File: src/rtl/div_unit.sv
// Iterative radix-2 restoring divider for DIV/DIVU/REM/REMU with busy/done handshake.
// Divide-by-zero and signed overflow bypass the iteration loop and finish one cycle after go.
module div_unit #(
    parameter int unsigned XLEN = 32
) (
    input  logic            clk,
    input  logic            clr,
    input  logic            go,
    input  logic [1:0]      func3,
    input  logic [XLEN-1:0] rs1,
    input  logic [XLEN-1:0] rs2,
    output logic            busy,
    output logic            done,
    output logic [XLEN-1:0] rd
);

    localparam int unsigned CntW = (XLEN > 1) ? $clog2(XLEN) : 1;
    localparam logic [CntW-1:0] CntLoad = CntW'(XLEN - 1);

    typedef enum logic [1:0] {
        StIdle,
        StCalc,
        StFix,
        StDone
    } state_e;

    state_e            state_q, state_d;
    logic [CntW-1:0]   cnt_q, cnt_d;
    logic [XLEN-1:0]   quo_q, quo_d;
    logic [XLEN:0]     rem_q, rem_d;
    logic [XLEN-1:0]   dvsr_q, dvsr_d;
    logic              neg_quo_q, neg_quo_d;
    logic              neg_rem_q, neg_rem_d;
    logic              sel_rem_q, sel_rem_d;
    logic [XLEN-1:0]   rd_q, rd_d;

    // Operand decode at the accepting edge
    logic              is_signed;
    logic              sign1, sign2;
    logic [XLEN-1:0]   abs1, abs2;
    logic              div_zero, overflow;
    logic [XLEN-1:0]   min_val;

    // One restoring iteration
    logic [XLEN:0]     r_shift;
    logic              q_bit;
    logic [XLEN:0]     r_next;

    // Sign-corrected results
    logic [XLEN-1:0]   quo_fix, rem_fix;

    logic              accept;

    always_comb begin
        is_signed = ~func3[0];
        sign1     = is_signed & rs1[XLEN-1];
        sign2     = is_signed & rs2[XLEN-1];
        abs1      = sign1 ? (~rs1 + 1'b1) : rs1;
        abs2      = sign2 ? (~rs2 + 1'b1) : rs2;
        min_val   = {1'b1, {(XLEN-1){1'b0}}};
        div_zero  = (rs2 == '0);
        overflow  = is_signed && (rs1 == min_val) && (&rs2);
    end

    always_comb begin
        r_shift = {rem_q[XLEN-1:0], quo_q[XLEN-1]};
        q_bit   = (r_shift >= {1'b0, dvsr_q});
        r_next  = q_bit ? (r_shift - {1'b0, dvsr_q}) : r_shift;
    end

    always_comb begin
        quo_fix = neg_quo_q ? (~quo_q + 1'b1) : quo_q;
        rem_fix = neg_rem_q ? (~rem_q[XLEN-1:0] + 1'b1) : rem_q[XLEN-1:0];
    end

    // go is taken whenever the unit is not busy, which allows back-to-back issue
    // on the edge where done falls.
    assign accept = go && ((state_q == StIdle) || (state_q == StDone));

    always_comb begin
        state_d   = state_q;
        cnt_d     = cnt_q;
        quo_d     = quo_q;
        rem_d     = rem_q;
        dvsr_d    = dvsr_q;
        neg_quo_d = neg_quo_q;
        neg_rem_d = neg_rem_q;
        sel_rem_d = sel_rem_q;
        rd_d      = rd_q;

        unique case (state_q)
            StIdle, StDone: begin
                state_d = StIdle;
                if (accept) begin
                    sel_rem_d = func3[1];
                    cnt_d     = CntLoad;
                    dvsr_d    = abs2;
                    if (div_zero || overflow) begin
                        // Special results are parked un-negated and written by StFix.
                        quo_d     = div_zero ? '1 : rs1;
                        rem_d     = div_zero ? {1'b0, rs1} : '0;
                        neg_quo_d = 1'b0;
                        neg_rem_d = 1'b0;
                        state_d   = StFix;
                    end else begin
                        quo_d     = abs1;
                        rem_d     = '0;
                        neg_quo_d = sign1 ^ sign2;
                        neg_rem_d = sign1;
                        state_d   = StCalc;
                    end
                end
            end
            StCalc: begin
                quo_d = {quo_q[XLEN-2:0], q_bit};
                rem_d = r_next;
                if (cnt_q == '0) begin
                    state_d = StFix;
                end else begin
                    cnt_d = cnt_q - 1'b1;
                end
            end
            StFix: begin
                rd_d    = sel_rem_q ? rem_fix : quo_fix;
                state_d = StDone;
            end
            default: state_d = StIdle;
        endcase
    end

    always_ff @(posedge clk) begin
        if (clr) begin
            state_q   <= StIdle;
            cnt_q     <= '0;
            quo_q     <= '0;
            rem_q     <= '0;
            dvsr_q    <= '0;
            neg_quo_q <= 1'b0;
            neg_rem_q <= 1'b0;
            sel_rem_q <= 1'b0;
            rd_q      <= '0;
        end else begin
            state_q   <= state_d;
            cnt_q     <= cnt_d;
            quo_q     <= quo_d;
            rem_q     <= rem_d;
            dvsr_q    <= dvsr_d;
            neg_quo_q <= neg_quo_d;
            neg_rem_q <= neg_rem_d;
            sel_rem_q <= sel_rem_d;
            rd_q      <= rd_d;
        end
    end

    assign busy = (state_q == StCalc) || (state_q == StFix);
    assign done = (state_q == StDone);
    assign rd   = rd_q;

endmodule
File: config.mk
export PLATFORM = asap7
export DESIGN_NAME = div_unit
export DESIGN_NICKNAME = d
export VERILOG_FILES = /design/src/rtl/div_unit.sv
export SDC_FILE = /design/constraint.sdc
export NUM_CORES = 1
export LEC_CHECK = 0
export BUFFER_PORTS_ARGS = -buffer_cell BUFx4_ASAP7_75t_R
export CORE_MARGIN = 1
export CORE_UTILIZATION = 55
export CORNER = TC
export CTS_CLUSTER_DIAMETER = 50
export CTS_CLUSTER_SIZE = 16
export DETAILED_ROUTE_END_ITERATION = 7
export HOLD_SLACK_MARGIN = 12.0
export PLACE_DENSITY_LB_ADDON = 0.3
export RECOVER_POWER = 100
export REMOVE_ABC_BUFFERS = 1
export SYNTH_ARGS = -nofsm -noshare
export SYNTH_HDL_FRONTEND = slang
export SYNTH_SLANG_ARGS = --single-unit
File: constraint.sdc
# times in ps, capacitances in fF
create_clock -name clk -period 1220 [get_ports clk]
set_clock_uncertainty 15 [all_clocks]
set_input_delay 244 -clock clk [delete_from_list [all_inputs] [get_ports clk]]
set_output_delay 244 -clock clk [all_outputs]
set_load 1 [all_outputs]
Word-level counts from Yosys, hierarchy flattened:

Index checks and enable logic that the tools add are counted.

* eq/ne operators: 7
* reductions and logical operators: 15
* muxes and demuxes: 23
* bitwise logic cells: 8
* magnitude comparators: 1
* $add $sub $neg: 6

Operators with widths (number)
* 2-to-1 mux 32 bit: 12
* adder 32 x 1 -> 32 bit, second input constant: 4
* inverter 32 bit: 4
* case mux 32 bit (2 select lines): 2
* greater-or-equal comparator 33 x 32 -> 1 bit: 1
* equality test 32 bit, second input constant: 1
* zero test 32 bit: 1
* AND reduction 32 bit: 1
* subtractor 32 bit: 1
* 2-to-1 mux 5 bit: 2
* case mux 5 bit (2 select lines): 1
* 2-to-1 mux 2 bit: 3
* inequality test 2 bit, second input constant: 3
* case mux 2 bit (3 select lines): 1
* zero test 5 bit: 1
* subtractor 5 x 1 -> 5 bit, second input constant: 1
* equality test 2 bit, second input constant: 2
* AND reduction 2 bit: 2
* logical AND 1 bit: 3
* logical OR 1 bit: 3
* AND reduction 3 bit: 1
* AND 1 bit: 2
* equality test 2 x 1 -> 1 bit, second input constant: 1
* zero test 2 bit: 1
* 5 further kinds: 6

* flip-flop bits (word level): 138
* input bits: 69
* output and inout bits: 34
* word-level logic and storage cells: 69

Logic depth before layout (Yosys ltp):

Gate-level depths: netlist (run 1).

* depth in word-level cells: 7
* depth in mapped cells: 14
* gate-level depth less buffers: 13

Worst setup path before layout (run 1):

OpenSTA, ideal clock, no wires.

* path type: in2reg
* start point: input port rs2[4]
* end point: register quo_q[30]
* setup time: 20.7 ps
* buffers on the path: 0
* path slack: 516.7 ps
* arrival: 667.6 ps
* stages: 11
* cell sequence: OR5x1 OR4x1 OR3x1 OR4x1 OR4x1 OR3x2 OA21x2 AND3x1 AND3x1 OA33x2 NOR2x1

* longest elaborated chain between the ends: 6
* elaborated cells between the ends (all ways): 8
* classes of those cells: mux (4); reduce/logical (4)

RTL lines
* start, declared: RTL line 11 `input logic [XLEN-1:0] rs2,`
* AND reduction 32 bit: RTL line 62 `overflow = is_signed && (rs1 == min_val) && (&rs2);`
* logical AND 1 bit: RTL line 62
* logical OR 1 bit: RTL line 98 `if (div_zero || overflow) begin`
* 2-to-1 mux 32 bit (*): RTL line 98
* 2-to-1 mux 32 bit (*): RTL line 94 `if (accept) begin`
* case mux 32 bit (2 select lines) (*): RTL line 91 `unique case (state_q)`
* end signal, assigned: RTL line 145 `quo_q <= quo_d;`
* end, declared: RTL line 29 `logic [XLEN-1:0] quo_q, quo_d;`

Every way passes the cells marked *; elsewhere a longest branch is shown, timed or not. The select of a mux whose other input is x is not followed.
A chain may end at the register's enable or synchronous reset.

Worst setup path in the final report (run 1):

* start point: input port rs2[3]
* end point: register rem_q[23]

* longest elaborated chain between the ends: 6
* elaborated cells between the ends (all ways): 8
* classes of those cells: mux (4); reduce/logical (4)

RTL lines
* AND reduction 32 bit: RTL line 62
* logical AND 1 bit: RTL line 62
* logical OR 1 bit: RTL line 98
* 2-to-1 mux 32 bit (*): RTL line 98
* 2-to-1 mux 32 bit (*): RTL line 94
* case mux 32 bit (2 select lines) (*): RTL line 91
* end signal, assigned: RTL line 146 `rem_q <= rem_d;`
* end, declared: RTL line 30 `logic [XLEN:0] rem_q, rem_d;`

Marks and branches as above.

==> flow_summary.ini, run 1 <==
[die]
core-area_um2 = 319
initial_core_util_pct = 55.5
die_x_um = 19.9
pin_count = 103
fp-row-count = 66
dieArea_um2 = 397
die_y_um = 19.9

[timing]
period_share_pct = 66.7
setup_slack_ps = 407
fin_crit_ps = 813
drv_slew = 28
setup_violations = 0
max-slew-margin-rel_pct = -2.99
setup_tns_ps = 0
rsz0062_at_grt = no
hold_viol = 0
fmax_ghz = 1.23
worstMarginPinSlew_ps = 330

[grt]
gr-total-overflow = 0
grt_pass1_vias = 11800
grt_usage_pct = 11.9
grt_max_degree = 82
grt_pass1_wl_mm = 6.01

[layout]
ff_latch_area_um2 = 40.2
antenna_cells = 0
drive_gt1_share_pct = 47.0
area_growth_pct = 7.48
fin_cells = 1627
layout.nets = 1552
multiInputGateArea_um2 = 125
fillerInstances = 1657

[logic_synthesis]
synthArstFlopShare_pct = 0
synthCells = 1450
ys.flop_type = DFFHQNx1
ys_seq_area_share_pct = 22.7
synth_top_cell_area_share_pct = 22.7
syn_avg_cell_area_um2 = 0.122
yosysTopAreaCell = DFFHQNx1
synth_most_common_cell = XNOR2x2
synth_area_leaders = DFFHQNx1, XNOR2x2, AO21x1
synth_common_cells = XNOR2x2, AO21x1, DFFHQNx1
synth_area_um2 = 177
synth.distinct_cells = 38
synth_seq_cells = 138
ys_warn_count = 1

[setup_path]
cp-end-kind = flip-flop
startpoint_type = input port
regToRegSetupSlack_ps = 641
r2r_end = dvsr_q[24]$_SDFFE_PP0P_
critPathTopFamily = simple AND/OR/NAND/NOR gates
path_class = input port to flip-flop
crit_path_cell_trace = BUFx4 > OR5x1 > OR4x1 > OR3x1 > OR4x1 > OR4x1 > OR3x1 > NOR2x1 > AO21x1 > OA21x2 > OA211x2
crit_arrival_ps = 863
slowest_stage = NOR2x1
cp_num_buf_inv = 1
cpMostUsedCell = OR4x1
crit_required_ps = 1270
cp_slowest_stage_delay_ps = 129
reg2reg_depth = 6
r2r-start = state_q[0]$_SDFFE_PP0P_
crit_fanout = 35

[clocking]
cts_resized = 0
cts-buffers-inserted = 17
cts_setup_buffers = 0
ctsRootBufferMaster = BUFx4
htreeDepth = 4
clock_latency_ps = 86
postCtsHoldBufs = 0
clock_sinks = 138
clk_pin_slew_ps = 15
cts_buffer_depth = 2
tritoncts = built

[hold_path]
min_path_type = flip-flop to flip-flop
hp-start = rd[5]$_SDFFE_PP0P_
whs_endpoint = rd[5]$_SDFFE_PP0P_
holdPathStages = 1

[power_and_ir_drop]
max-vdd-ir-drop_mv = 1.65
power.density_nw_per_um2 = 5470
p_leak_uw = 0.164

[routing]
postRouteAntennaNets = 0
wire_per_inst_um = 2.41
vias = 13500
via_per_inst = 8.33
first_iter_violations = 329
drc = 0
drt-total-wl_mm = 3.92
dr.pass1.iters = 4

[place]
routabilityCongestion = 0.632
dp_cells = 1595
place_ws_ps = 413
place_hpwl_mm = 3.01
port_buffers = 102

[status]
violations = max-slew violations
status = finished with violations

[run]
max_cap_viol_count = 0
-- worst max path at each step --
stage	slack (ps)	endpoint	startpoint	depth (start not counted)
6_report	407	rem_q[23]$_SDFFE_PP0P_	rs2[3]	11
5_1_grt	403	rem_q[25]$_SDFFE_PP0P_	rs2[3]	11
4_1_cts	501	rem_q[23]$_SDFFE_PP0P_	rs2[3]	11
3_5_place_dp	413	rem_q[23]$_SDFFE_PP0P_	rs2[3]	11
3_3_place_gp	418	rem_q[23]$_SDFFE_PP0P_	rs2[3]	11
2_1_floorplan	491	rem_q[30]$_SDFFE_PP0P_	rs2[4]	10
-- per-stage QoR --
stage          power, uW  hold WS (ps)  util [%]  area (um2)
2_1_floorplan        813          40.8         -         170
3_3_place_gp         892          43.0      58.0         185
3_5_place_dp         897          43.2      58.0         185
4_1_cts             1040          43.7      59.7         190
5_1_grt             1070          46.1      59.7         190
6_report            1040          42.9      59.7         190
-- power breakdown --
group | switching, uW | total (uW) | internal, uW
Clock | 55.8 | 141 | 85.3
Combinational | 278 | 656 | 378
Sequential | 52.0 | 243 | 191
Total | 386 | 1040 | 654
-- registers in the layout, summed over array words and instances (netlist names) --
name       cells
sel_rem_q      1
neg_quo_q      1
state_q        2
cnt_q          5
rem_q         32
neg_rem_q      1
rd            32
quo_q         32
dvsr_q        32
-- per-layer routing --
layer	track usage, %	part of all wire [%]	wire (um)
M2	29.2	39	1540
M3	23.8	48	1880
M4	2.18	9.8	383
M5	2.60	2.7	107
M6	0	0.077	3
M7	0	0	0
-- worst reg2reg max path, stage delays in order (launching register included) --
cell	delay, ps
DFFHQNx1	80
INVx1	27
AND2x2	64
OR3x1	106
BUFx2	119
OR3x1	122
OA211x2	37
-- cells by family after synthesis --
group,after synthesis,share of synthesized area [%]
buffers and inverters,202,6.56
and+or+nand+nor,423,21.8
adders and majority gates,10,0.783
DFF,138,22.7
AOI/OAI and AO/OA,482,30.5
xor gates and xnor gates,195,17.7
-- cell type report --
class	instances	share of cell area (%)
Clock buffer	25	2.59
Clock inverter	7	0.299
Inverter	107	2.47
Multi-Input combinational cell	1110	65.7
Sequential cell	138	21.2
Tap cell	132	2.02
Timing Repair Buffer	108	5.71
-- cell usage in the layout, fill, tap and decap left out, types with 13 or more instances in the layout --
cell type  instances
OR2x2             31
INVx1            106
XOR2x2            34
AOI211x1          15
OAI21x1           13
BUFx4            102
BUFx10            20
OA21x2            98
DFFHQNx1         138
AOI21x1           30
AND4x1            27
OA211x2          102
AO221x1           36
XNOR2x2          161
NAND2x1           73
OR3x1             45
AND3x1            63
NOR2x1            40
OR4x1             17
AO32x1            13
AND2x2           106
OA22x2            13
AO21x1           140
No activity file was read; power rests on OpenSTA's default activity.
==> run 2: changes to the inputs <==
--- a/config.mk
+++ b/config.mk
@@ -5,6 +5,7 @@
 export SDC_FILE = /design/constraint.sdc
 export NUM_CORES = 1
 export LEC_CHECK = 0
+export ABC_AREA = 1
 export BUFFER_PORTS_ARGS = -buffer_cell BUFx4_ASAP7_75t_R
 export CORE_MARGIN = 1
 export CORE_UTILIZATION = 55
==> constraint.sdc (replaced) <==
# times in ps, capacitances in fF
create_clock -name clk -period 750 [get_ports clk]
set_clock_uncertainty 15 [all_clocks]
set_input_delay 150 -clock clk [delete_from_list [all_inputs] [get_ports clk]]
set_output_delay 150 -clock clk [all_outputs]
set_load 1 [all_outputs]
==> flow_summary.ini, run 2 <==
[status]
status = finished with violations
violations = max-slew violations

[logic_synthesis]
synth_area_leaders = DFFHQNx1, AOI21x1, AO21x1
syn_avg_cell_area_um2 = 0.111
ys.flop_type = DFFHQNx1
synth_seq_cells = 138
ys_warn_count = 1
synthArstFlopShare_pct = 0
synth_top_cell_area_share_pct = 19.4
synth_common_cells = INVx1, AOI21x1, AO21x1
synthCells = 1867
ys_seq_area_share_pct = 19.4
synth_most_common_cell = INVx1
synth.distinct_cells = 46
yosysTopAreaCell = DFFHQNx1
synth_area_um2 = 208

[clocking]
cts_setup_buffers = 0
ctsRootBufferMaster = BUFx4
cts_buffer_depth = 2
clk_pin_slew_ps = 17
cts_resized = 0
clock_latency_ps = 89
htreeDepth = 4
tritoncts = built
postCtsHoldBufs = 0
clock_sinks = 138
cts-buffers-inserted = 17

[setup_path]
reg2reg_depth = 7
path_class = flip-flop to flip-flop
crit_path_cell_trace = INVx1 > NOR2x1 > AO21x1 > INVx1 > OA21x2 > OA21x2 > AOI21x1
crit_required_ps = 808
cp-end-kind = flip-flop
crit_fanout = 34
crit_arrival_ps = 644
cp_slowest_stage_delay_ps = 149
slowest_stage = INVx1
startpoint_type = flip-flop

[routing]
dr.pass1.iters = 4
drc = 0
postRouteAntennaNets = 0
wire_per_inst_um = 2.40
vias = 15800
via_per_inst = 7.70
drt-total-wl_mm = 4.94
first_iter_violations = 323

[layout]
final_common_cell = INVx1
fin_util_pct = 59.3
layout_common_cells = INVx1, AOI21x1, AO21x1
antenna_cells = 0
drive_gt1_share_pct = 27.3
layout.nets = 1971
area_growth_pct = 6.18

[die]
core-area_um2 = 372
die_y_um = 21.4
pin_count = 103
dieArea_um2 = 459
die_x_um = 21.4
initial_core_util_pct = 55.9
fp-row-count = 71

[timing]
worstMarginPinSlew_ps = 416
holdWs_ps = 44.4
setup_slack_ps = 164
hold_viol = 0
rsz0062_at_grt = no
fmax_ghz = 1.71
setup_tns_ps = 0
drv_slew = 55
period_share_pct = 78.1
setup_violations = 0
fin_crit_ps = 586
max-slew-margin-rel_pct = -30.1

[hold_path]
holdPathStages = 1
min_path_type = flip-flop to flip-flop

[grt]
grt_pass1_vias = 14500
grt_usage_pct = 13.1
grt_pass1_wl_mm = 7.58
gr-total-overflow = 0
grt_max_degree = 68

[power_and_ir_drop]
p_leak_uw = 0.183
power.density_nw_per_um2 = 8330
max-vdd-ir-drop_mv = 2.43
totalPowerFinal_uw = 1840

[place]
routabilityCongestion = 0.626
place_ws_ps = 174
port_buffers = 102
place_hpwl_mm = 3.97

[run]
max_cap_viol_count = 0
run 2: per-layer routing:
layer  share of wire, %  vias to the layer above  wire length (um)  track usage (%)
M1                    -                     6172                 -                -
M5                  2.7                        4               133             3.06
M7                    0                        -                 0                0
M6                0.081                        0                 4                0
M4                  9.9                      116               487             2.19
M2                   37                     8603              1850             30.6
M3                   50                      926              2470             27.4
run 2: final timing paths:
check / startpoint / end / slack (ps)
setup / recovery: state_q[0]$_SDFFE_PP0P_ / rem_q[2]$_SDFFE_PP0P_ / 164
hold / removal: rd[5]$_SDFFE_PP0P_ / rd[5]$_SDFFE_PP0P_ / 44
setup reg to reg: state_q[0]$_SDFFE_PP0P_ / rem_q[2]$_SDFFE_PP0P_ / 164
hold reg to reg: rd[5]$_SDFFE_PP0P_ / rd[5]$_SDFFE_PP0P_ / 44
run 2: cell type report:
cell class                 instances  area (um2)
clock buffer                      28        5.96
inverter                         268        11.9
tap                              142        4.14
clock inverter                     4       0.335
timing repair buffer             115        11.5
multi-input combinational       1361         146
fill                            2050         151
sequential                       138        40.3
run 2: power by group:
group | internal (uW) | leakage (uW) | switching (uW)
Sequential | 308 | 0.0311 | 83.2
Combinational | 481 | 0.142 | 702
Clock | 167 | 0.00934 | 94.4
Total | 957 | 0.183 | 879
run 2: cells by family after synthesis:
kind of cell | after synthesis | synth area share (%)
AO/OA/AOI/OAI | 674 | 34.8
AND/OR/NAND/NOR | 561 | 26.1
buffers and inverters | 368 | 9.92
flip-flops | 138 | 19.4
XOR/XNOR | 120 | 9.33
adder cells (fa/ha/maj) | 6 | 0.414
run 2: per-stage QoR:
stage	cell area [um2]	instances
floorplan	199	1767
global placement	215	2024
detailed placement	215	2024
CTS	221	2056
global route	220	2056
finish	220	2056
run 2: critical path: cells and delay by family, from the launching register on:
| kind | cells | cell delay [ps] |
|---|---|---|
| simple gates | 1 | 58 |
| buf+inv | 2 | 173 |
| flops | 1 | 80 |
| compound gates | 4 | 230 |
==> run 3: changes to the inputs <==
==> constraint.sdc (replaced) <==
# times in ps, capacitances in fF
create_clock -name clk -period 590 [get_ports clk]
set_clock_uncertainty 15 [all_clocks]
set_input_delay 118 -clock clk [delete_from_list [all_inputs] [get_ports clk]]
set_output_delay 118 -clock clk [all_outputs]
set_load 1 [all_outputs]
==> flow_summary.ini, run 3 (synthesis gave the netlist of run 2 again) <==
[die]
pin_count = 103
dieArea_um2 = 459
die_x_um = 21.4
initial_core_util_pct = 55.9
core-area_um2 = 372
die_y_um = 21.4
fp-row-count = 71

[routing]
dr.pass1.iters = 4
wire_per_inst_um = 2.37
postRouteAntennaNets = 0
drc = 0
first_iter_violations = 356
vias = 15600
drt-total-wl_mm = 4.89
via_per_inst = 7.56

[clocking]
cts-buffers-inserted = 17
cts_buffer_depth = 2
ctsRootBufferMaster = BUFx4
postCtsHoldBufs = 0
cts_resized = 0
cts_setup_buffers = 0
clock_sinks = 138
clock_latency_ps = 89
tritoncts = built
clk_pin_slew_ps = 17
htreeDepth = 4

[timing]
holdWs_ps = 44.9
fmax_ghz = 1.93
period_share_pct = 87.9
setup_violations = 0
hold_viol = 0
max-slew-margin-rel_pct = 16.6
drv_slew = 0
rsz0062_at_grt = no
worstMarginPinSlew_ps = 267
fin_crit_ps = 519

[layout]
drive_gt1_share_pct = 27.6
layout_common_cells = INVx1, AOI21x1, AO21x1
antenna_cells = 0
multiInputGateArea_um2 = 147
ff_latch_area_um2 = 40.3
final_common_cell = INVx1
layout.nets = 1976
area_growth_pct = 6.45
fin_area_um2 = 221
fillerInstances = 2028

[setup_path]
crit_path_cell_trace = INVx1 > NAND2x2 > NAND2x1 > NOR2x2 > NAND2x2 > NOR2x2 > NAND2x1 > OAI21x1 > INVx2 > NAND2x1 > NOR2x1 > OAI21x1 > AOI21x1
crit_required_ps = 655
cp-end-kind = flip-flop
slowest_stage = NAND2x1
crit_fanout = 26
cpMostUsedCell = NAND2x1
cp_slowest_stage_delay_ps = 109
crit_arrival_ps = 583
path_class = flip-flop to flip-flop
startpoint_type = flip-flop

[power_and_ir_drop]
p_leak_uw = 0.183
max-vdd-ir-drop_mv = 2.86
pwr-share-comb_pct = 65.1
power.density_nw_per_um2 = 10500
p_int_uw = 1200
switching_share_pct = 48.1
seq_power_share_pct = 21.1
power.share.clock_pct = 13.8
switchingPower_uw = 1110

[grt]
grt_pass1_wl_mm = 7.57
grt_max_degree = 82
grt_usage_pct = 13.0
grt_pass1_vias = 14500
gr-total-overflow = 0

[place]
routabilityCongestion = 0.648
port_buffers = 102
place_hpwl_mm = 3.96
postPlaceCellArea_um2 = 215

[status]
status = completed

[run]
max_cap_viol_count = 0

[hold_path]
min_path_type = input port to flip-flop
run 3: cell type report:
type,instances,area share (%)
Multi-Input combinational cell,1361,66.3
Tap cell,142,1.87
Timing Repair Buffer,120,5.48
Sequential cell,138,18.2
Clock inverter,5,0.198
Inverter,268,5.39
Clock buffer,27,2.53
run 3: stage by stage:
stage | worst slack, ps | TNS, ps | power (uW) | util (%) | cells
2_1_floorplan | -438 | -27564 | 1800 | - | 1767
4_1_cts | 120 | 0 | 2310 | 59.6 | 2061
3_5_place_dp | 123 | 0 | 1990 | 57.9 | 2029
5_1_grt | 56.6 | 0 | 2390 | 59.5 | 2061
3_3_place_gp | 132 | 0 | 1980 | 57.9 | 2029
6_report | 71.5 | 0 | 2310 | 59.5 | 2061
run 3: power groups by stage:
stage | Clock (uW) | Sequential (uW) | Combinational, uW
6_report | 318 | 489 | 1510
5_1_grt | 328 | 493 | 1570
4_1_cts | 319 | 488 | 1500
3_5_place_dp | 0 | 497 | 1500
3_3_place_gp | 0 | 496 | 1480
2_1_floorplan | 0 | 489 | 1310
run 3: worst paths after layout:
path                       endpoint  cells after the start              startpoint  slack (ps)
max           rem_q[4]$_SDFFE_PP0P_                     13  rem_q[15]$_SDFFE_PP0P_          71
min reg2reg      rd[5]$_SDFFE_PP0P_                      1      rd[5]$_SDFFE_PP0P_          45
min          sel_rem_q$_SDFFE_PP0P_                      2                func3[1]          45
max reg2reg   rem_q[4]$_SDFFE_PP0P_                     13  rem_q[15]$_SDFFE_PP0P_          71
run 3: worst max-delay path: cells and delay by family, from the launching register on:
family          cells  cell delay, ps
simple gates        8             276
flops               1              88
compound gates      3              57
buf+inv             2              54
run 3: per-layer routing:
layer / routed length, um / global-route usage, %
M4: 463 / 2.63
M3: 2450 / 27.4
M7: 1 / 0
M2: 1840 / 30.0
M6: 3 / 0
M5: 127 / 2.90
